This design was run with a modified .lib file in place of the original IHP SG13G2 PDK's. Gate delays, capacitances and power were changed (see the excerpt below), so these are not the results of the original IHP SG13G2. The PDK's .lef, .gds and wire RC files are unchanged.

==> src/rtl/tc_multi_pkg.sv <==
// Shared constants for the multi-channel timer/counter: register offsets, counting modes,
// CTRL bit positions and the byte-lane helper used by the write path.
package tc_multi_pkg;

    localparam logic [1:0] TC_OFF_CTRL   = 2'd0;
    localparam logic [1:0] TC_OFF_PRESET = 2'd1;
    localparam logic [1:0] TC_OFF_COUNT  = 2'd2;
    localparam logic [1:0] TC_OFF_STAT   = 2'd3;

    typedef enum logic [1:0] {
        TC_MODE_ONESHOT = 2'b00,
        TC_MODE_RELOAD  = 2'b01,
        TC_MODE_FREERUN = 2'b10,
        TC_MODE_RSVD    = 2'b11
    } tc_mode_e;

    localparam int TC_CTRL_EN       = 0;
    localparam int TC_CTRL_MODE_LSB = 1;
    localparam int TC_CTRL_IM       = 3;
    localparam int TC_CTRL_PSC_LSB  = 8;

    function automatic logic [31:0] tc_byte_mask(input logic [3:0] be);
        logic [31:0] m;
        for (int i = 0; i < 4; i++) begin
            m[i*8 +: 8] = {8{be[i]}};
        end
        return m;
    endfunction

endpackage

==> src/rtl/tc_channel.sv <==
// One timer channel: CTRL/PRESET/COUNT/STAT registers, prescaler, down/free-run counter and
// the sticky PEND flag. Register reads are selected combinationally by rsel.
module tc_channel
    import tc_multi_pkg::*;
#(
    parameter int CNT_W = 32,
    parameter int PSC_W = 8
) (
    input  logic        clk,
    input  logic        reset,
    input  logic        we_ctrl,
    input  logic        we_preset,
    input  logic        we_stat,
    input  logic [3:0]  be,
    input  logic [31:0] wd,
    input  logic [1:0]  rsel,
    output logic [31:0] rdata,
    output logic        irq
);

    logic             en_q, en_d;
    tc_mode_e         mode_q, mode_d, mode_eff;
    logic             im_q, im_d;
    logic [PSC_W-1:0] psc_q, psc_d, psc_cnt_q, psc_cnt_d;
    logic [CNT_W-1:0] preset_q, preset_d, count_q, count_d;
    logic             pend_q, pend_d;
    logic [31:0]      mask, ctrl_rd, ctrl_wr, preset_wr;
    logic             en_wr, tick, start, stop, evt;
    logic             unused_bits;

    assign mask = tc_byte_mask(be);

    always_comb begin
        ctrl_rd = '0;
        ctrl_rd[TC_CTRL_EN]                   = en_q;
        ctrl_rd[TC_CTRL_MODE_LSB +: 2]        = mode_q;
        ctrl_rd[TC_CTRL_IM]                   = im_q;
        ctrl_rd[TC_CTRL_PSC_LSB +: PSC_W]     = psc_q;
    end

    assign ctrl_wr     = (ctrl_rd & ~mask) | (wd & mask);
    assign preset_wr   = (32'(preset_q) & ~mask) | (wd & mask);
    assign unused_bits = ^{ctrl_wr, preset_wr};

    // EN as the CPU leaves it this cycle; start/stop are edges of that value, not of events
    assign en_wr    = we_ctrl ? ctrl_wr[TC_CTRL_EN] : en_q;
    assign start    = !en_q && en_wr;
    assign stop     = en_q && !en_wr;
    assign tick     = en_q && (psc_cnt_q == psc_q);
    assign mode_eff = (mode_q == TC_MODE_RSVD) ? TC_MODE_ONESHOT : mode_q;

    always_comb begin
        en_d     = en_wr;
        mode_d   = mode_q;
        im_d     = im_q;
        psc_d    = psc_q;
        preset_d = preset_q;
        count_d  = count_q;
        pend_d   = pend_q;
        evt      = 1'b0;
        if (we_ctrl) begin
            mode_d = tc_mode_e'(ctrl_wr[TC_CTRL_MODE_LSB +: 2]);
            im_d   = ctrl_wr[TC_CTRL_IM];
            psc_d  = ctrl_wr[TC_CTRL_PSC_LSB +: PSC_W];
        end
        if (we_preset) begin
            preset_d = preset_wr[CNT_W-1:0];
        end
        if (start) begin
            count_d = preset_q;
        end else if (tick && !stop) begin
            if (mode_eff == TC_MODE_FREERUN) begin
                count_d = count_q + CNT_W'(1);
                evt     = &count_q;
            end else if (count_q != '0) begin
                count_d = count_q - CNT_W'(1);
            end else begin
                evt = 1'b1;
                if (mode_eff == TC_MODE_RELOAD) begin
                    count_d = preset_q;
                end else if (!(we_ctrl && be[0])) begin
                    en_d = 1'b0;
                end
            end
        end
        psc_cnt_d = (!en_q || !en_d || tick) ? '0 : psc_cnt_q + PSC_W'(1);
        // A same-cycle event beats the W1C
        if (evt) begin
            pend_d = 1'b1;
        end else if (we_stat && be[0] && wd[0]) begin
            pend_d = 1'b0;
        end
    end

    always_ff @(posedge clk or posedge reset) begin
        if (reset) begin
            en_q      <= 1'b0;
            mode_q    <= TC_MODE_ONESHOT;
            im_q      <= 1'b0;
            psc_q     <= '0;
            psc_cnt_q <= '0;
            preset_q  <= '0;
            count_q   <= '0;
            pend_q    <= 1'b0;
        end else begin
            en_q      <= en_d;
            mode_q    <= mode_d;
            im_q      <= im_d;
            psc_q     <= psc_d;
            psc_cnt_q <= psc_cnt_d;
            preset_q  <= preset_d;
            count_q   <= count_d;
            pend_q    <= pend_d;
        end
    end

    always_comb begin
        rdata = '0;
        case (rsel)
            TC_OFF_CTRL:   rdata = ctrl_rd;
            TC_OFF_PRESET: rdata[CNT_W-1:0] = preset_q;
            TC_OFF_COUNT:  rdata[CNT_W-1:0] = count_q;
            default:       rdata[0] = pend_q;
        endcase
    end

    assign irq = pend_q & im_q;

endmodule

==> src/rtl/tc_multi.sv <==
// N-channel programmable timer/counter slave: address decode, per-channel write strobes,
// combinational read mux and interrupt aggregation.
module tc_multi
    import tc_multi_pkg::*;
#(
    parameter logic [31:0] BASE_ADDR = 32'h0000_7F00,
    parameter int          NUM_CH    = 4,
    parameter int          CNT_W     = 32,
    parameter int          PSC_W     = 8
) (
    input  logic              clk,
    input  logic              reset,
    input  logic [31:0]       addr,
    input  logic              we,
    input  logic [3:0]        be,
    input  logic [31:0]       wd,
    output logic [31:0]       rd,
    output logic [NUM_CH-1:0] irq,
    output logic              irq_any
);

    localparam int CH_W = (NUM_CH > 1) ? $clog2(NUM_CH) : 1;

    logic [31:0]     off;
    logic            hit;
    logic [CH_W-1:0] ch_sel;
    logic [1:0]      word;
    logic [31:0]     rd_ch [NUM_CH];
    logic            unused_off;

    assign off        = addr - BASE_ADDR;
    assign hit        = (addr >= BASE_ADDR) && (off < 32'(NUM_CH * 16));
    assign ch_sel     = off[4 +: CH_W];
    assign word       = off[3:2];
    assign unused_off = ^off;

    for (genvar k = 0; k < NUM_CH; k++) begin : g_ch
        logic sel;
        assign sel = we && hit && (ch_sel == CH_W'(k));

        tc_channel #(
            .CNT_W (CNT_W),
            .PSC_W (PSC_W)
        ) u_ch (
            .clk       (clk),
            .reset     (reset),
            .we_ctrl   (sel && (word == TC_OFF_CTRL)),
            .we_preset (sel && (word == TC_OFF_PRESET)),
            .we_stat   (sel && (word == TC_OFF_STAT)),
            .be        (be),
            .wd        (wd),
            .rsel      (word),
            .rdata     (rd_ch[k]),
            .irq       (irq[k])
        );
    end

    always_comb begin
        rd = '0;
        for (int k = 0; k < NUM_CH; k++) begin
            if (hit && (ch_sel == CH_W'(k))) begin
                rd = rd_ch[k];
            end
        end
    end

    assign irq_any = |irq;

endmodule

==> config.mk <==
export PLATFORM = ihp-sg13g2
export DESIGN_NAME = tc_multi
export DESIGN_NICKNAME = d
export VERILOG_FILES = /design/src/rtl/tc_multi_pkg.sv /design/src/rtl/tc_channel.sv /design/src/rtl/tc_multi.sv
export SDC_FILE = /design/constraint.sdc
export NUM_CORES = 1
export LEC_CHECK = 0
export BUFFER_PORTS_ARGS = -buffer_cell sg13g2_buf_2
export CAP_MARGIN = 30
export CORE_MARGIN = 25
export CORE_UTILIZATION = 25
export DETAILED_ROUTE_END_ITERATION = 8
export GPL_TIMING_DRIVEN = 1
export LIB_FILES = /design/modified/sg13g2_stdcell_typ_1p20V_25C.lib
export PLACE_DENSITY = 0.43
export SYNTH_ARGS = -nofsm -noshare
export SYNTH_HDL_FRONTEND = slang
export SYNTH_SLANG_ARGS = --single-unit
==> constraint.sdc <==
create_clock -name clk -period 11.2 [get_ports clk]
set_clock_uncertainty 0.15 [all_clocks]
set_input_delay 2.24 -clock clk [delete_from_list [all_inputs] [get_ports clk]]
set_output_delay 2.24 -clock clk [all_outputs]
set_load 0.02 [all_outputs]
==> ihp-sg13g2_excerpts/config.mk <==
# Some lines of ihp-sg13g2/config.mk
# A value set with ?= is a default, which the design's own settings replace.
export DONT_USE_CELLS += \
sg13g2_lgcp_1 \
sg13g2_sighold \
sg13g2_slgcp_1 \
sg13g2_dfrbp_2
export MIN_ROUTING_LAYER    ?= Metal2
export MAX_ROUTING_LAYER    ?= Metal5
==> ihp-sg13g2_excerpts/tech.lef <==
# Some lines of ihp-sg13g2/lef/sg13g2_tech.lef
LAYER Metal1
  TYPE ROUTING ;
  DIRECTION HORIZONTAL ;
  PITCH 0.42 ;
  WIDTH 0.16 ;
END Metal1
LAYER Metal2
  TYPE ROUTING ;
  DIRECTION VERTICAL ;
  PITCH 0.48 ;
  WIDTH 0.20 ;
END Metal2
LAYER Metal3
  TYPE ROUTING ;
  DIRECTION HORIZONTAL ;
  PITCH 0.42 ;
  WIDTH 0.20 ;
END Metal3
LAYER Metal4
  TYPE ROUTING ;
  DIRECTION VERTICAL ;
  PITCH 0.48 ;
  WIDTH 0.20 ;
END Metal4
LAYER Metal5
  TYPE ROUTING ;
  DIRECTION HORIZONTAL ;
  PITCH 0.42 ;
  WIDTH 0.20 ;
END Metal5
# Some lines of ihp-sg13g2/lef/sg13g2_stdcell.lef
SITE CoreSite
  CLASS CORE ;
  SIZE 0.48 BY 3.78 ;
END CoreSite
==> ihp-sg13g2_excerpts/setRC.tcl <==
# Some lines of ihp-sg13g2/setRC.tcl
# Resistance in kohm and capacitance in pF, per um of wire. Final timing uses extracted values instead.
set_layer_rc -layer Metal2 -resistance 2.53519E-03 -capacitance 1.69121E-04
set_layer_rc -layer Metal3 -resistance 1.54329E-03 -capacitance 1.82832E-04
set_layer_rc -layer Metal4 -resistance 6.31424E-04 -capacitance 1.66454E-04
set_layer_rc -layer Metal5 -resistance 6.84051E-04 -capacitance 8.57431E-05
set_wire_rc -signal -resistance 2.07259E-03 -capacitance 1.73072E-04
set_wire_rc -clock -resistance 2.48603E-03 -capacitance 1.44812E-04
==> ihp-sg13g2_excerpts/modified/cells.lib <==
/* modified .lib (not the original values) */
/* An excerpt, not the whole library; the values are the modified ones that the flow read. Cells:
   for some kinds of gate, the type with the most total area after synthesis (run 1). It also covers
   part of the worst setup path after layout (run 1). Delay tables are given for some arcs of that
   path, cut to the rows and columns near its slews and loads. Further tables are examples, with
   their first few index points only. Everything else is left out. */
/* /design/modified/sg13g2_stdcell_typ_1p20V_25C.lib (modified) */
library (sg13g2_stdcell_typ_1p20V_25C) {
  delay_model : table_lookup;
  capacitive_load_unit (1,pf);
  leakage_power_unit : "1pW";
  time_unit : "1ns";
  voltage_unit : "1V";
  input_threshold_pct_fall : 50;
  input_threshold_pct_rise : 50;
  nom_voltage : 1.2;
  output_threshold_pct_fall : 50;
  output_threshold_pct_rise : 50;
  slew_lower_threshold_pct_fall : 20;
  slew_lower_threshold_pct_rise : 20;
  slew_upper_threshold_pct_fall : 80;
  slew_upper_threshold_pct_rise : 80;
  power_lut_template (POWER_7x7ds1) {
    variable_1 : input_transition_time;
    variable_2 : total_output_net_capacitance;
  }
  lu_table_template (TIMING_DELAY_7x7ds1) {
    variable_1 : input_net_transition;
    variable_2 : total_output_net_capacitance;
  }
  power_lut_template (passive_POWER_7x1ds1) {
    variable_1 : input_transition_time;
  }
  cell (sg13g2_a22oi_1) {
    area : 10.8486;
    cell_leakage_power : 134.699;
    pin (Y) {
      direction : "output";
      function : "!((A1*A2)+(B1*B2))";
      timing () {
        related_pin : "A1";
        timing_sense : negative_unate;
        timing_type : combinational;
        cell_rise (TIMING_DELAY_7x7ds1) {
          index_1 ("0.0186, 0.0966");
          index_2 ("0.001, 0.0234, 0.039");
          values ( \
            "0.0443417, 0.152151, 0.226108", \
            "0.067263, 0.179462, 0.253724" \
          );
        }
      }
    }
    pin (A1) {
      direction : "input";
      capacitance : 0.00260703;
      rise_capacitance : 0.00258768;
      fall_capacitance : 0.00262639;
    }
    pin (A2) {
      direction : "input";
      capacitance : 0.00260038;
      rise_capacitance : 0.00264353;
      fall_capacitance : 0.00255724;
    }
    pin (B1) {
      direction : "input";
      capacitance : 0.00255181;
      rise_capacitance : 0.00266704;
      fall_capacitance : 0.00243659;
    }
    pin (B2) {
      direction : "input";
      capacitance : 0.00253293;
      rise_capacitance : 0.00258618;
      fall_capacitance : 0.00247968;
    }
  }
  cell (sg13g2_and3_1) {
    area : 12.7008;
    cell_leakage_power : 136.396;
    pin (X) {
      direction : "output";
      function : "(A*B*C)";
      timing () {
        related_pin : "A";
        timing_sense : positive_unate;
        timing_type : combinational;
        cell_rise (TIMING_DELAY_7x7ds1) {
          index_1 ("0.0186, 0.0966, 0.174");
          index_2 ("0.001, 0.0234");
          values ( \
            "0.0988904, 0.182059", \
            "0.13387, 0.2176", \
            "0.159334, 0.244752" \
          );
        }
      }
    }
    pin (A) {
      direction : "input";
      capacitance : 0.00296679;
      rise_capacitance : 0.00295846;
      fall_capacitance : 0.00297511;
    }
    pin (B) {
      direction : "input";
      capacitance : 0.00294186;
      rise_capacitance : 0.00299114;
      fall_capacitance : 0.00289258;
    }
    pin (C) {
      direction : "input";
      capacitance : 0.0029513;
      rise_capacitance : 0.00301463;
      fall_capacitance : 0.00288797;
    }
  }
  cell (sg13g2_buf_1) {
    area : 7.2576;
    cell_leakage_power : 151.134;
    pin (X) {
      direction : "output";
      function : "A";
      timing () {
        related_pin : "A";
        timing_sense : positive_unate;
        timing_type : combinational;
        cell_fall (TIMING_DELAY_7x7ds1) {
          index_1 ("0.174, 0.3294, 0.6408");
          index_2 ("0.001, 0.0234, 0.039");
          values ( \
            "0.103313, 0.160195, 0.194552", \
            "0.130071, 0.190697, 0.224961", \
            "0.165297, 0.232527, 0.266825" \
          );
        }
      }
    }
    pin (A) {
      direction : "input";
      capacitance : 0.00183335;
      rise_capacitance : 0.00185711;
      fall_capacitance : 0.00180958;
    }
  }
  cell (sg13g2_buf_2) {
    area : 9.072;
    pin (X) {
      direction : "output";
      function : "A";
      timing () {
        related_pin : "A";
        timing_sense : positive_unate;
        timing_type : combinational;
        cell_rise (TIMING_DELAY_7x7ds1) {
          index_1 ("0.0186, 0.0966, 0.174");
          index_2 ("0.001, 0.0468");
          values ( \
            "0.0549469, 0.123678", \
            "0.0916382, 0.161429", \
            "0.115378, 0.18662" \
          );
        }
      }
    }
    pin (A) {
      direction : "input";
      capacitance : 0.0021216;
      rise_capacitance : 0.00215703;
      fall_capacitance : 0.00208617;
    }
  }
  cell (sg13g2_dfrbpq_1) {
    area : 48.9888;
    cell_leakage_power : 541.147;
    pin (Q) {
      direction : "output";
      function : "IQ";
      timing () {
        related_pin : "CLK";
        timing_sense : non_unate;
        timing_type : rising_edge;
        cell_rise (TIMING_DELAY_7x7ds1) {
          index_1 ("0.0186, 0.0966");
          index_2 ("0.001, 0.0234, 0.039");
          values ( \
            "0.167254, 0.237065, 0.283413", \
            "0.207455, 0.277881, 0.324353" \
          );
        }
      }
    }
    pin (CLK) {
      direction : "input";
      capacitance : 0.00290816;
      rise_capacitance : 0.00311782;
      fall_capacitance : 0.00266357;
      internal_power () {
        rise_power (passive_POWER_7x1ds1) {
          index_1 ("0.0186, 0.0966");
          values ( \
            "0.0125934, 0.012153" \
          );
        }
      }
    }
    pin (D) {
      direction : "input";
      capacitance : 0.0014906;
      rise_capacitance : 0.00148001;
      fall_capacitance : 0.00150121;
    }
    pin (RESET_B) {
      direction : "input";
      capacitance : 0.00534099;
      rise_capacitance : 0.00535142;
      fall_capacitance : 0.0053323;
    }
    ff (IQ,IQN) {
      clear : "RESET_B'";
      clocked_on : "CLK";
      next_state : "D";
    }
  }
  cell (sg13g2_inv_1) {
    area : 5.4432;
    cell_leakage_power : 65.5233;
    pin (Y) {
      direction : "output";
      function : "!(A)";
      timing () {
        related_pin : "A";
        timing_sense : negative_unate;
        timing_type : combinational;
        cell_rise (TIMING_DELAY_7x7ds1) {
          index_1 ("0.0186, 0.0966");
          index_2 ("0.001, 0.0234, 0.039");
          values ( \
            "0.0238551, 0.0984804, 0.148639", \
            "0.0462067, 0.14776, 0.199917" \
          );
        }
      }
    }
    pin (A) {
      direction : "input";
      capacitance : 0.00232263;
      rise_capacitance : 0.00236455;
      fall_capacitance : 0.00228073;
    }
  }
  cell (sg13g2_mux2_1) {
    area : 18.144;
    cell_leakage_power : 241.412;
    pin (X) {
      direction : "output";
      function : "(!S*A0)+(S*A1)";
      timing () {
        related_pin : "A0";
        timing_sense : positive_unate;
        timing_type : combinational;
        cell_rise (TIMING_DELAY_7x7ds1) {
          index_1 ("0.0186, 0.0966, 0.174");
          index_2 ("0.001, 0.0234, 0.039");
          values ( \
            "0.0855388, 0.162, 0.210062", \
            "0.12399, 0.200812, 0.248977", \
            "0.150155, 0.227944, 0.276265" \
          );
        }
      }
      internal_power () {
        related_pin : "S";
        rise_power (POWER_7x7ds1) {
          index_1 ("0.0186, 0.0966");
          index_2 ("0.001, 0.0234, 0.039");
          values ( \
            "0.0143413, 0.0149426, 0.0149861", \
            "0.014197, 0.0147678, 0.0148601" \
          );
        }
      }
    }
    pin (A0) {
      direction : "input";
      capacitance : 0.00222444;
      rise_capacitance : 0.00225841;
      fall_capacitance : 0.00219046;
    }
    pin (A1) {
      direction : "input";
      capacitance : 0.00230769;
      rise_capacitance : 0.00234152;
      fall_capacitance : 0.00227386;
    }
    pin (S) {
      direction : "input";
      capacitance : 0.00404025;
      rise_capacitance : 0.00407727;
      fall_capacitance : 0.00400322;
    }
  }
  cell (sg13g2_nand2_1) {
    area : 7.2576;
    cell_leakage_power : 100.745;
    pin (Y) {
      direction : "output";
      function : "!(A*B)";
    }
    pin (A) {
      direction : "input";
      capacitance : 0.00227988;
      rise_capacitance : 0.00231284;
      fall_capacitance : 0.00224693;
    }
    pin (B) {
      direction : "input";
      capacitance : 0.00235271;
      rise_capacitance : 0.00244586;
      fall_capacitance : 0.00225956;
    }
  }
  cell (sg13g2_nand2b_1) {
    area : 9.072;
    pin (Y) {
      direction : "output";
      function : "!(!A_N*B)";
      timing () {
        related_pin : "A_N";
        timing_sense : positive_unate;
        timing_type : combinational;
        cell_fall (TIMING_DELAY_7x7ds1) {
          index_1 ("0.0186, 0.0966, 0.174");
          index_2 ("0.001, 0.0234");
          values ( \
            "0.0726743, 0.184076", \
            "0.110035, 0.222125", \
            "0.133214, 0.245649" \
          );
        }
      }
    }
    pin (A_N) {
      direction : "input";
      capacitance : 0.00177132;
      rise_capacitance : 0.00179496;
      fall_capacitance : 0.00174769;
    }
    pin (B) {
      direction : "input";
      capacitance : 0.00239004;
      rise_capacitance : 0.00248353;
      fall_capacitance : 0.00229656;
    }
  }
  cell (sg13g2_nand3_1) {
    area : 9.072;
    pin (Y) {
      direction : "output";
      function : "!(A*B*C)";
      timing () {
        related_pin : "B";
        timing_sense : negative_unate;
        timing_type : combinational;
        cell_fall (TIMING_DELAY_7x7ds1) {
          index_1 ("0.174, 0.3294, 0.6408");
          index_2 ("0.0234, 0.039, 0.0648");
          values ( \
            "0.295349, 0.405667, 0.584874", \
            "0.357891, 0.476775, 0.661065", \
            "0.458999, 0.596942, 0.800344" \
          );
        }
      }
    }
    pin (A) {
      direction : "input";
      capacitance : 0.00227502;
      rise_capacitance : 0.00230343;
      fall_capacitance : 0.0022466;
    }
    pin (B) {
      direction : "input";
      capacitance : 0.0023775;
      rise_capacitance : 0.00246078;
      fall_capacitance : 0.00229422;
    }
    pin (C) {
      direction : "input";
      capacitance : 0.00235354;
      rise_capacitance : 0.0024492;
      fall_capacitance : 0.00225789;
    }
  }
  cell (sg13g2_nand4_1) {
    area : 10.8864;
    pin (Y) {
      direction : "output";
      function : "!(A*B*C*D)";
      timing () {
        related_pin : "D";
        timing_sense : negative_unate;
        timing_type : combinational;
        cell_fall (TIMING_DELAY_7x7ds1) {
          index_1 ("0.174, 0.3294");
          index_2 ("0.039, 0.0648, 0.108");
          values ( \
            "0.506785, 0.742116, 1.13542", \
            "0.557458, 0.794521, 1.18825" \
          );
        }
      }
    }
    pin (A) {
      direction : "input";
      capacitance : 0.00226811;
      rise_capacitance : 0.00229295;
      fall_capacitance : 0.00224327;
    }
    pin (B) {
      direction : "input";
      capacitance : 0.00237817;
      rise_capacitance : 0.00245451;
      fall_capacitance : 0.00230182;
    }
    pin (C) {
      direction : "input";
      capacitance : 0.00239297;
      rise_capacitance : 0.00247935;
      fall_capacitance : 0.00230658;
    }
    pin (D) {
      direction : "input";
      capacitance : 0.00236948;
      rise_capacitance : 0.0024658;
      fall_capacitance : 0.00227316;
    }
  }
  cell (sg13g2_nor2_1) {
    area : 7.2576;
    cell_leakage_power : 154.238;
    pin (Y) {
      direction : "output";
      function : "!(A+B)";
    }
    pin (A) {
      direction : "input";
      capacitance : 0.00340556;
      rise_capacitance : 0.00337364;
      fall_capacitance : 0.00343748;
    }
    pin (B) {
      direction : "input";
      capacitance : 0.00326935;
      rise_capacitance : 0.0033519;
      fall_capacitance : 0.00318678;
    }
  }
  cell (sg13g2_nor2b_1) {
    area : 9.072;
    pin (Y) {
      direction : "output";
      function : "!(A+!B_N)";
      timing () {
        related_pin : "B_N";
        timing_sense : positive_unate;
        timing_type : combinational;
        cell_rise (TIMING_DELAY_7x7ds1) {
          index_1 ("0.0186, 0.0966");
          index_2 ("0.001, 0.0234, 0.039");
          values ( \
            "0.0682961, 0.193039, 0.278344", \
            "0.100158, 0.225136, 0.310703" \
          );
        }
      }
    }
    pin (A) {
      direction : "input";
      capacitance : 0.0032743;
      rise_capacitance : 0.00335707;
      fall_capacitance : 0.00319153;
    }
    pin (B_N) {
      direction : "input";
      capacitance : 0.00253784;
      rise_capacitance : 0.00257167;
      fall_capacitance : 0.00250403;
    }
  }
  cell (sg13g2_nor3_2) {
    area : 16.3296;
    pin (Y) {
      direction : "output";
      function : "!(A+B+C)";
      timing () {
        related_pin : "C";
        timing_sense : negative_unate;
        timing_type : combinational;
        cell_rise (TIMING_DELAY_7x7ds1) {
          index_1 ("0.6408, 1.263, 2.5074");
          index_2 ("0.001, 0.0468, 0.078");
          values ( \
            "0.125123, 0.446413, 0.600089", \
            "0.163298, 0.576521, 0.766556", \
            "0.218227, 0.754993, 1.00108" \
          );
        }
      }
    }
    pin (A) {
      direction : "input";
      capacitance : 0.00645085;
      rise_capacitance : 0.00637718;
      fall_capacitance : 0.00652453;
    }
    pin (B) {
      direction : "input";
      capacitance : 0.00644202;
      rise_capacitance : 0.00644017;
      fall_capacitance : 0.00644385;
    }
    pin (C) {
      direction : "input";
      capacitance : 0.00624047;
      rise_capacitance : 0.00643233;
      fall_capacitance : 0.0060486;
    }
  }
  cell (sg13g2_o21ai_1) {
    area : 9.072;
    cell_leakage_power : 231.751;
    pin (Y) {
      direction : "output";
      function : "!((A1+A2)*B1)";
      timing () {
        related_pin : "A1";
        timing_sense : negative_unate;
        timing_type : combinational;
        cell_rise (TIMING_DELAY_7x7ds1) {
          index_1 ("0.0186, 0.0966");
          index_2 ("0.001, 0.0234, 0.039");
          values ( \
            "0.0501311, 0.16772, 0.248238", \
            "0.0715112, 0.192024, 0.272754" \
          );
        }
      }
      internal_power () {
        related_pin : "B1";
        rise_power (POWER_7x7ds1) {
          index_1 ("0.0186, 0.0966");
          index_2 ("0.001, 0.0234, 0.039");
          values ( \
            "0.00222672, 0.00290197, 0.00289195", \
            "0.00202507, 0.00259164, 0.00264287" \
          );
        }
      }
    }
    pin (A1) {
      direction : "input";
      capacitance : 0.00350641;
      rise_capacitance : 0.00360275;
      fall_capacitance : 0.00341008;
    }
    pin (A2) {
      direction : "input";
      capacitance : 0.00347422;
      rise_capacitance : 0.00366864;
      fall_capacitance : 0.00327981;
    }
    pin (B1) {
      direction : "input";
      capacitance : 0.00333802;
      rise_capacitance : 0.0034316;
      fall_capacitance : 0.00324443;
    }
  }
  cell (sg13g2_or2_1) {
    area : 9.072;
    cell_leakage_power : 145.917;
    pin (X) {
      direction : "output";
      function : "(A+B)";
      timing () {
        related_pin : "A";
        timing_sense : positive_unate;
        timing_type : combinational;
        cell_rise (TIMING_DELAY_7x7ds1) {
          index_1 ("0.0186, 0.0966");
          index_2 ("0.001, 0.0234, 0.039");
          values ( \
            "0.0648217, 0.140692, 0.19064", \
            "0.10756, 0.184032, 0.234041" \
          );
        }
      }
    }
    pin (A) {
      direction : "input";
      capacitance : 0.0021725;
      rise_capacitance : 0.00216418;
      fall_capacitance : 0.00218081;
    }
    pin (B) {
      direction : "input";
      capacitance : 0.00202147;
      rise_capacitance : 0.00206708;
      fall_capacitance : 0.00197584;
    }
  }
  cell (sg13g2_xnor2_1) {
    area : 14.5152;
    cell_leakage_power : 216.191;
    pin (Y) {
      direction : "output";
      function : "!(A^B)";
      timing () {
        related_pin : "A";
        timing_sense : non_unate;
        timing_type : combinational;
        cell_rise (TIMING_DELAY_7x7ds1) {
          index_1 ("0.0186, 0.0966");
          index_2 ("0.001, 0.0234, 0.039");
          values ( \
            "0.0549401, 0.188279, 0.27911", \
            "0.0827572, 0.220769, 0.311968" \
          );
        }
      }
    }
    pin (A) {
      direction : "input";
      capacitance : 0.00635262;
      rise_capacitance : 0.00639013;
      fall_capacitance : 0.00631512;
    }
    pin (B) {
      direction : "input";
      capacitance : 0.00574979;
      rise_capacitance : 0.00577386;
      fall_capacitance : 0.00572572;
    }
  }
}
Results with the modified .lib:
**Word-level counts from Yosys, hierarchy flattened**

Cells that the tools add are included.

- Add/subtract/negate cells: 13
- Magnitude comparators: 2
- Eq/ne operators: 22
- Mux-type cells: 92
- Bitwise operators: 22
- Reduce and logical (&&, ||, !) cells: 101

Operators with widths:

| cell | number |
|---|---|
| 32-bit 2-to-1 mux | 24 |
| 31-bit one-hot mux with 3 select lines | 4 |
| 32-bit AND | 5 |
| 32-bit by 1-bit adder with 32-bit output, second input constant | 4 |
| 32-bit OR | 4 |
| 32-bit AND reduction | 4 |
| 32-bit nonzero test | 4 |
| 32-bit by 1-bit subtractor with 32-bit output, second input constant | 4 |
| 16-bit AND | 4 |
| 16-bit OR | 4 |
| 1-bit 2-to-1 mux | 52 |
| 1-bit logical AND | 50 |
| 8-bit by 1-bit adder with 8-bit output, second input constant | 4 |
| 8-bit equality test | 4 |
| 32-bit by 15-bit greater-or-equal comparator with 1-bit output, second input constant | 1 |
| 32-bit by 7-bit less-than comparator with 1-bit output, second input constant | 1 |
| 8-bit 2-to-1 mux | 4 |
| 32-bit inverter | 1 |
| 32-bit by 15-bit subtractor with 32-bit output, second input constant | 1 |
| 2-bit equality test, second input constant | 12 |
| 1-bit zero test | 16 |
| 2-bit nonzero test | 8 |
| 4-bit nonzero test | 4 |
| 2-bit by 1-bit equality test with 1-bit output, second input constant | 6 |
| other kinds (7) | 27 |

- Flip-flop bits (word level): 340
- Input port bits: 71
- Word-level logic and storage cells: 284

**Longest topological paths before layout**

Gate-level depths: netlist (run 1).

- Depth after elaboration: 17
- Depth in mapped cells: 13

**Hierarchy**

A second synthesis (run 1) with hierarchy kept.

- Cells, all modules: 2890
- Area total of the unflattened synthesis: 44865.5 um2

Modules (own cells, without submodules):

| module | instances | cells each | area an instance (um2) |
|---|---|---|---|
| tc_channel at g_ch[1].u_ch ... | 3 | 713 | 10874.0 |
| tc_channel at g_ch[0].u_ch | 1 | 640 | 10260.5 |
| tc_multi | 1 | 111 | 1983.1 |

**Worst setup path after synthesis (run 1)**

No wires, ideal clock.

- Path type: input -> output
- Start point: in addr[10]
- End point: out rd[24]
- Arrival time: 3402 ps
- Required time: 8810 ps
- Slack: 5408 ps
- Stages on the path: 10
- Cells stage by stage: nor2b_1 > nand4_1 > buf_1 > buf_4 > nor4_2 > buf_2 > buf_4 > buf_4 > a22oi_1 > o21ai_1

- Cells in the longest elaborated chain, start to end: 8
- Elaborated cells between the ends (all ways): 12

Ends and longest elaborated chain:

| element | line | text |
|---|---|---|
| start, declared | tc_multi.sv:13 | `input logic [31:0] addr,` |
| 32-bit by 15-bit subtractor with 32-bit output | tc_multi.sv:31 | `assign off = addr - BASE_ADDR;` |
| 32-bit by 7-bit less-than comparator with 1-bit output | tc_multi.sv:32 | `assign hit = (addr >= BASE_ADDR) && (off < 32'(NUM_CH * 16));` |
| 1-bit logical AND * | tc_multi.sv:32 |  |
| 1-bit logical AND | tc_multi.sv:61 | `if (hit && (ch_sel == CH_W'(k))) begin` |
| 32-bit 2-to-1 mux (3 in a row) | tc_multi.sv:61 |  |
| 32-bit 2-to-1 mux * | tc_multi.sv:61 |  |
| end, declared | tc_multi.sv:17 | `output logic [31:0] rd,` |

Mark *: on every way between the ends. The rest lies on a longest branch, timed or not.

**Final worst setup path (run 1)**

- Start point: in addr[14]
- End point: out rd[31]

Same word-level chain as after synthesis.

**Use of the excerpt's cells after synthesis (run 1)**

Instances and area:

| library cell | number | total area (um2) |
|---|---|---|
| dfrbpq_1 | 340 | 16656.2 |
| mux2_1 | 241 | 4372.7 |
| o21ai_1 | 254 | 2304.3 |
| buf_1 | 279 | 2024.9 |
| a22oi_1 | 177 | 1920.2 |
| nor2_1 | 221 | 1603.9 |
| nand2_1 | 179 | 1299.1 |
| nand3_1 | 136 | 1233.8 |
| buf_2 | 134 | 1215.6 |
| nand4_1 | 75 | 816.5 |
| xnor2_1 | 53 | 769.3 |
| nand2b_1 | 57 | 517.1 |
| nor2b_1 | 47 | 426.4 |
| inv_1 | 76 | 413.7 |
| and3_1 | 32 | 406.4 |
| or2_1 | 44 | 399.2 |
| nor3_2 | 13 | 212.3 |
| other types (19) | 689 | 8714.6 |
| all cells | 3047 | 45306.1 |

**Cell delays on the worst setup path of the routed design (run 1)**

With extracted wires. A load is pins plus wire; the timer also models wire resistance, so a delay can differ from the table's value at that load.

- Path type: input -> output
- Input arrival: 2.2400 ns

Arcs:

| library cell | arc | edges | wire delay to the input (ns) | input transition (ns) | fanout | load capacitance (pF) | arc delay (ns) |
|---|---|---|---|---|---|---|---|
| buf_2 | A to X | rise to rise | 0.0001 | 0.0001 | 1 | 0.0032 | 0.0496 |
| nor2b_1 | B_N to Y | rise to rise | 0.0000 | 0.0178 | 4 | 0.0303 | 0.2298 |
| nand4_1 | D to Y | rise to fall | 0.0005 | 0.2468 | 8 | 0.0592 | 0.7133 |
| nor3_2 | C to Y | fall to rise | 0.0026 | 0.7654 | 5 | 0.0474 | 0.4747 |
| nand3_1 | B to Y | rise to fall | 0.0019 | 0.4104 | 5 | 0.0397 | 0.5124 |
| buf_1 | A to X | fall to fall | 0.0003 | 0.4314 | 5 | 0.0277 | 0.2135 |
| nand2b_1 | A_N to Y | fall to fall | 0.0007 | 0.0945 | 1 | 0.0086 | 0.1468 |
| nand4_1 | A to Y | fall to rise | 0.0001 | 0.0780 | 1 | 0.0178 | 0.1210 |
| buf_2 | A to X | rise to rise | 0.0004 | 0.1168 | 1 | 0.0240 | 0.1329 |

- Arrival time: 4.8410 ns
- Required time: 8.8100 ns
- Slack: 3.9690 ns

Results with the modified .lib:
==> flow_summary.toml, run 1 <==
[floorplanning]
dieHeight_um = 476
die-area_um2 = 226000
io-pin-count = 108
taps = 0
fp-row-count = 112
chipWidth_um = 476
start_util_pct = 25.2
fp.coreArea_um2 = 180000

[clock_tree]
hold_buffers = 0
clk-insertion-delay-late_ns = 0.28
clkSinkCount = 340
root_buffer = "buf_16"
cts_buffers = 52
cts.clk_slew.worst_paths_ns = 0.03
cts_setup_buffers = 0
cts_tree = "done"
h-tree-depth = 3
ctsResizeCount = 0
cts_buffer_depth = 3

[sta]
min_period_ns = 7.23
hold_viol = 0
tightest_slew_ns = 1.04
drv_slew = 0
relSlewSlack_pct = 58.5
hold_ws_ns = 0.150
post-route-period-util_pct = 64.6
final.setup.tns_ns = 0
worst_slack_ns = 3.97
drv_fanout = 0
clock.fmax_mhz = 138
setup_viol = 0
rsz0062_at_grt = "no"

[setup_path]
crit_path_end_kind = "output pin"
reg2reg_depth = 10
start_kind = "input port"
crit_arrival_ns = 4.84
cp.required_ns = 8.81
critical_path_class = "in -> out"
critical_path.max_fanout = 8

[placement]
placed_area_um2 = 43100
place_ws_ns = 3.89
dp_hpwl_um = 110000
portBuffers = 105
place_inst = 2895
gp_congestion = 0.527

[layout]
instances_no_fill = 2954
diodes = 0
drive_gt1_share_pct = 7.55
fill_cells = 12400
postLayoutCellArea_um2 = 45700
syn_to_final_growth_pct = 0.841
multiInputGateArea_um2 = 23200
ff_latch_area_um2 = 16700
final_net_count = 3020

[logic_synthesis]
synth_fp_nets = 3118
syn-cell-area_um2 = 45300
syn_inst = 3047
ys_seq_area_share_pct = 36.8
synth_cell_type_count = 36
synth_seq_cells = 340
syn_avg_cell_area_um2 = 14.9
yosys_warnings = 1

[min_path]
whs_path_depth = 2
hp-class = "reg -> reg"

[flow_run]
max_cap_violations = 0

[power]
peakVddDrop_mv = 2.36
p_leak_nw = 10200
power_density_nw_per_um2 = 72.0

[drt]
drt-total-wl_um = 135000
drt_first_pass_iters = 5
remaining_drc_errors = 0
vias_per_cell = 7.30
num_vias = 21600
drtIter0Drc = 1331
ant_nets = 0
post_drt_wl_per_cell_um = 45.6

[global_routing]
grt-ovfl-total = 0
grt_pass1_wl_um = 189000
first_global_vias = 22300
antenna_found_initial = 1
grt_max_degree = 9
grtUsageTotal_pct = 7.47

[run_status]
status = "finished, final reports clean"
synthesized netlist by cell type:
cell      number  share of area (%)
or4_1         14               0.45
nand3_1      136                2.7
mux2_1       241                9.7
nor4_1        42                1.0
xnor2_1       53                1.7
nand2b_1      57                1.1
nor2b_1       47               0.94
nand2_1      179                2.9
dfrbpq_1     340                 37
nor3_1        76                1.5
inv_1         76               0.91
buf_2        134                2.7
a21oi_1      165                3.3
o21ai_1      254                5.1
and4_1        20               0.64
buf_8         25                1.3
buf_1        279                4.5
buf_16         3               0.30
or3_1         22               0.62
and2_1        44               0.88
nor2_2        15               0.36
a21oi_2        2              0.064
buf_4         76                2.4
a221oi_1      62                2.0
or2_1         44               0.88
nand2_2        4              0.096
a21o_1        27               0.76
nor2_1       221                3.5
nor3_2        13               0.47
nand4_1       75                1.8
a22oi_1      177                4.2
and3_1        32               0.90
nor4_2        25                1.2
mux4_1         5               0.42
xor2_1        38                1.2
nand3b_1      24               0.67
metal layers:
metal / global-route usage, % / wire length, um / part of all wire [%] / vias to the layer above
Metal1: - / - / - / 10700
Metal5: 0 / 97 / 0.072 / -
Metal4: 0.127 / 3910 / 2.9 / 8
Metal3: 13.9 / 69000 / 51 / 455
Metal2: 15.9 / 61800 / 46 / 10400
stage by stage:
step                      utilization [%]  power (W)
after detailed placement             23.9    0.00194
after floorplan                         -    0.00194
after CTS                            25.4    0.00328
after global routing                 25.4    0.00334
final                                25.4    0.00329
after global placement               23.9    0.00194
cells by family (layout without fill, tap and decap cells):
kind of cell / after synthesis / after routing / share of synthesized area [%]
AOI/OAI and AO/OA: 687 / 687 / 15.4
xor gates and xnor gates: 91 / 91 / 2.92
buffers and inverters: 593 / 500 / 12.1
DFF: 340 / 340 / 36.8
muxes: 246 / 246 / 10.1
and+or+nand+nor: 1090 / 1090 / 22.7
state kept, by name, indices dropped and copies added (netlist names):
name	cells
g_ch.u_ch.mode_q	8
g_ch.u_ch.en_q	4
g_ch.u_ch.psc_cnt_q	32
g_ch.u_ch.psc_q	32
g_ch.u_ch.im_q	4
g_ch.u_ch.preset_q	128
g_ch.u_ch.count_q	128
g_ch.u_ch.pend_q	4
critical path: stages:
cell	delay, ns
buf_2	0.05
nor2b_1	0.23
nand4_1	0.71
nor3_2	0.47
nand3_1	0.51
buf_1	0.21
nand2b_1	0.15
nand4_1	0.12
buf_2	0.13
cell type report:
| class | count | share of cell area [%] |
|---|---|---|
| inverter | 76 | 0.905 |
| clock inverter | 1 | 0.0238 |
| timing repair buffer | 365 | 6.21 |
| multi-input combinational | 2114 | 50.7 |
| clock buffer | 58 | 5.69 |
| sequential | 340 | 36.5 |
placed cells by master (no fill, tap or decap), types with 14 or more instances in the layout:
master,count
dfrbpq_1,340
nor2_2,15
and2_1,44
buf_2,105
a21o_1,27
buf_16,57
xor2_1,38
nor3_1,76
or3_1,22
nand3_1,136
inv_1,76
or4_1,14
xnor2_1,53
mux2_1,241
nor2_1,221
nand2_1,179
nand4_1,75
nor2b_1,47
nor4_1,42
nand2b_1,57
buf_1,260
o21ai_1,254
and4_1,20
a21oi_1,165
nand3b_1,24
a22oi_1,177
and3_1,32
a221oi_1,62
or2_1,44
nor4_2,25
where the power goes:
part           switching (W)  internal, W
Sequential       0.000000696      0.00184
Clock               0.000391     0.000961
Combinational      0.0000560    0.0000298
final timing paths:
path                                          start  slack, ns                         to
min reg2reg                g_ch[3].u_ch.preset_q[0]       0.15    g_ch[3].u_ch.count_q[0]
min in group asynchronous                     reset       2.19   g_ch[2].u_ch.count_q[12]
max                                        addr[14]       3.97                     rd[31]
max in group asynchronous                     reset       6.79  g_ch[1].u_ch.preset_q[25]
min                        g_ch[3].u_ch.preset_q[0]       0.15    g_ch[3].u_ch.count_q[0]
max reg2reg                 g_ch[1].u_ch.count_q[3]       8.18   g_ch[1].u_ch.count_q[23]
Note: power is estimated with default switching activity, not from simulation.
==> inputs of run 2 (changes only) <==
==> constraint.sdc (replaced) <==
create_clock -name clk -period 6.9 [get_ports clk]
set_clock_uncertainty 0.15 [all_clocks]
set_input_delay 1.38 -clock clk [delete_from_list [all_inputs] [get_ports clk]]
set_output_delay 1.38 -clock clk [all_outputs]
set_load 0.02 [all_outputs]
Results with the modified .lib:
==> run 2 against run 1 <==
Compared with the run above: clock power grew 63%; global-route usage grew 0.053 points; cell count is essentially flat; critical path depth grew 2; register-to-register slack lost 4.3 ns; sequential share of layout area is essentially flat; design area is essentially flat; largest power group unchanged.
==> flow_summary.toml, run 2 (synthesis gave the netlist of run 1 again) <==
[run_status]
status = "finished, final reports clean"

[setup_path]
r2r-start = "g_ch[1].u_ch.count_q[5]"
start_kind = "input port"
critical_path.max_fanout = 8
rrSetupSlack_ns = 3.87
cp.required_ns = 5.37
crit_arrival_ns = 3.90
critical_path_class = "in -> out"
crit_path_end_kind = "output pin"
startpoint = "addr[28]"

[placement]
dp_hpwl_um = 111000
place_ws_ns = 1.55
gp_congestion = 0.522
placed_area_um2 = 43100
portBuffers = 105

[floorplanning]
fp.coreArea_um2 = 180000
dieHeight_um = 476
taps = 0
chipWidth_um = 476
start_util_pct = 25.2
die-area_um2 = 226000
io-pin-count = 108
fp-row-count = 112

[layout]
ff_latch_area_um2 = 16700
multiInputGateArea_um2 = 23200
postLayoutCellArea_um2 = 45700
largestRegisters = "g_ch.u_ch.count_q: 128 flops, g_ch.u_ch.preset_q: 128 flops"
syn_to_final_growth_pct = 0.873
final_cell_mix = "dfrbpq_1, buf_1, o21ai_1"
layout_commonest_cell = "dfrbpq_1"
fin_util_pct = 25.4
fill_cells = 12400
drive_gt1_share_pct = 7.55
diodes = 0
final_net_count = 3019

[sta]
setup_viol = 0
final.setup.tns_ns = 0
rsz0062_at_grt = "no"
drv_slew = 0
tightest_slew_ns = 1.06
drv_fanout = 0
hold_viol = 0
min_period_ns = 5.43
post-route-period-util_pct = 78.7
clock.fmax_mhz = 184
relSlewSlack_pct = 57.7
worst_slack_ns = 1.47

[clock_tree]
h-tree-depth = 3
cts_buffers = 52
ctsResizeCount = 0
cts_tree = "done"
clk-insertion-delay-late_ns = 0.27
clkSinkCount = 340
cts_buffer_depth = 3
root_buffer = "buf_16"
cts_setup_buffers = 0
cts.clk_slew.worst_paths_ns = 0.03
hold_buffers = 0

[drt]
num_vias = 21800
ant_nets = 0
drtIter0Drc = 1455
drt_first_pass_iters = 5
remaining_drc_errors = 0
routed-wl-metal4_um = 3880
post_drt_wl_per_cell_um = 45.9
vias_per_cell = 7.39
drt-total-wl_um = 135000
metal3_length_um = 69600
drt-metal2-wl_um = 62000

[power]
p_leak_nw = 10200
peakVddDrop_mv = 7.51
power_density_nw_per_um2 = 117

[flow_run]
max_cap_violations = 0

[global_routing]
grt-ovfl-total = 0
first_global_vias = 22300
grt_max_degree = 9
grt_pass1_wl_um = 190000
grtUsageTotal_pct = 7.52
antenna_found_initial = 1

[min_path]
hp-class = "reg -> reg"
hp-start = "g_ch[2].u_ch.pend_q"
==> run 2: changes by cell type in the layout (fill, tap and decap cells not counted), sizes merged <==
cell | previous run | this run
buf | 423 | 422
inv | 77 | 76
==> run 2: routing by layer <==
| metal | GRT usage (%) | part of all wire, % | vias to the layer above |
|---|---|---|---|
| Metal3 | 14.1 | 51 | 483 |
| Metal5 | 0 | 0.062 | - |
| Metal1 | - | - | 10700 |
| Metal4 | 0.0979 | 2.9 | 10 |
| Metal2 | 16.0 | 46 | 10600 |
==> run 2: final timing paths <==
path / endpoint / cells after the start
worst max-delay path: rd[22] / 11
worst min-delay path: g_ch[2].u_ch.pend_q / 2
worst max register to register: g_ch[1].u_ch.pend_q / 6
worst min register to register: g_ch[2].u_ch.pend_q / 2
max in group asynchronous: g_ch[1].u_ch.preset_q[30] / 8
min in group asynchronous: g_ch[2].u_ch.psc_cnt_q[1] / 2
==> run 2: layout make-up <==
type,instances,area share [%]
inverters,76,0.909
flip-flops and latches,340,36.4
clock buffers,58,5.76
repair buffers,364,6.20
multi-input cells,2114,50.7
==> run 2: through the flow <==
step	total power [W]	hold slack [ns]	instances
after CTS	0.00535	0.152	2952
after detailed placement	0.00316	0.147	2894
after global placement	0.00316	0.141	2894
final	0.00535	0.153	2952
after floorplan	0.00312	0.114	3047
after global routing	0.00543	0.173	2952
==> run 2: worst max-delay path, cell delays in order <==
cell,delay [ns]
buf_2,0.06
nor4_1,0.20
nand4_1,0.76
nor4_2,0.61
buf_1,0.27
buf_1,0.17
a22oi_1,0.08
nor2_1,0.07
nor2_1,0.06
o21ai_1,0.08
buf_2,0.15
==> run 2: report_power, final <==
part	internal [W]	switching (W)
sequential	0.00299	0.00000111
combinational	0.0000485	0.0000906
clock	0.00158	0.000629
total	0.00461	0.000721
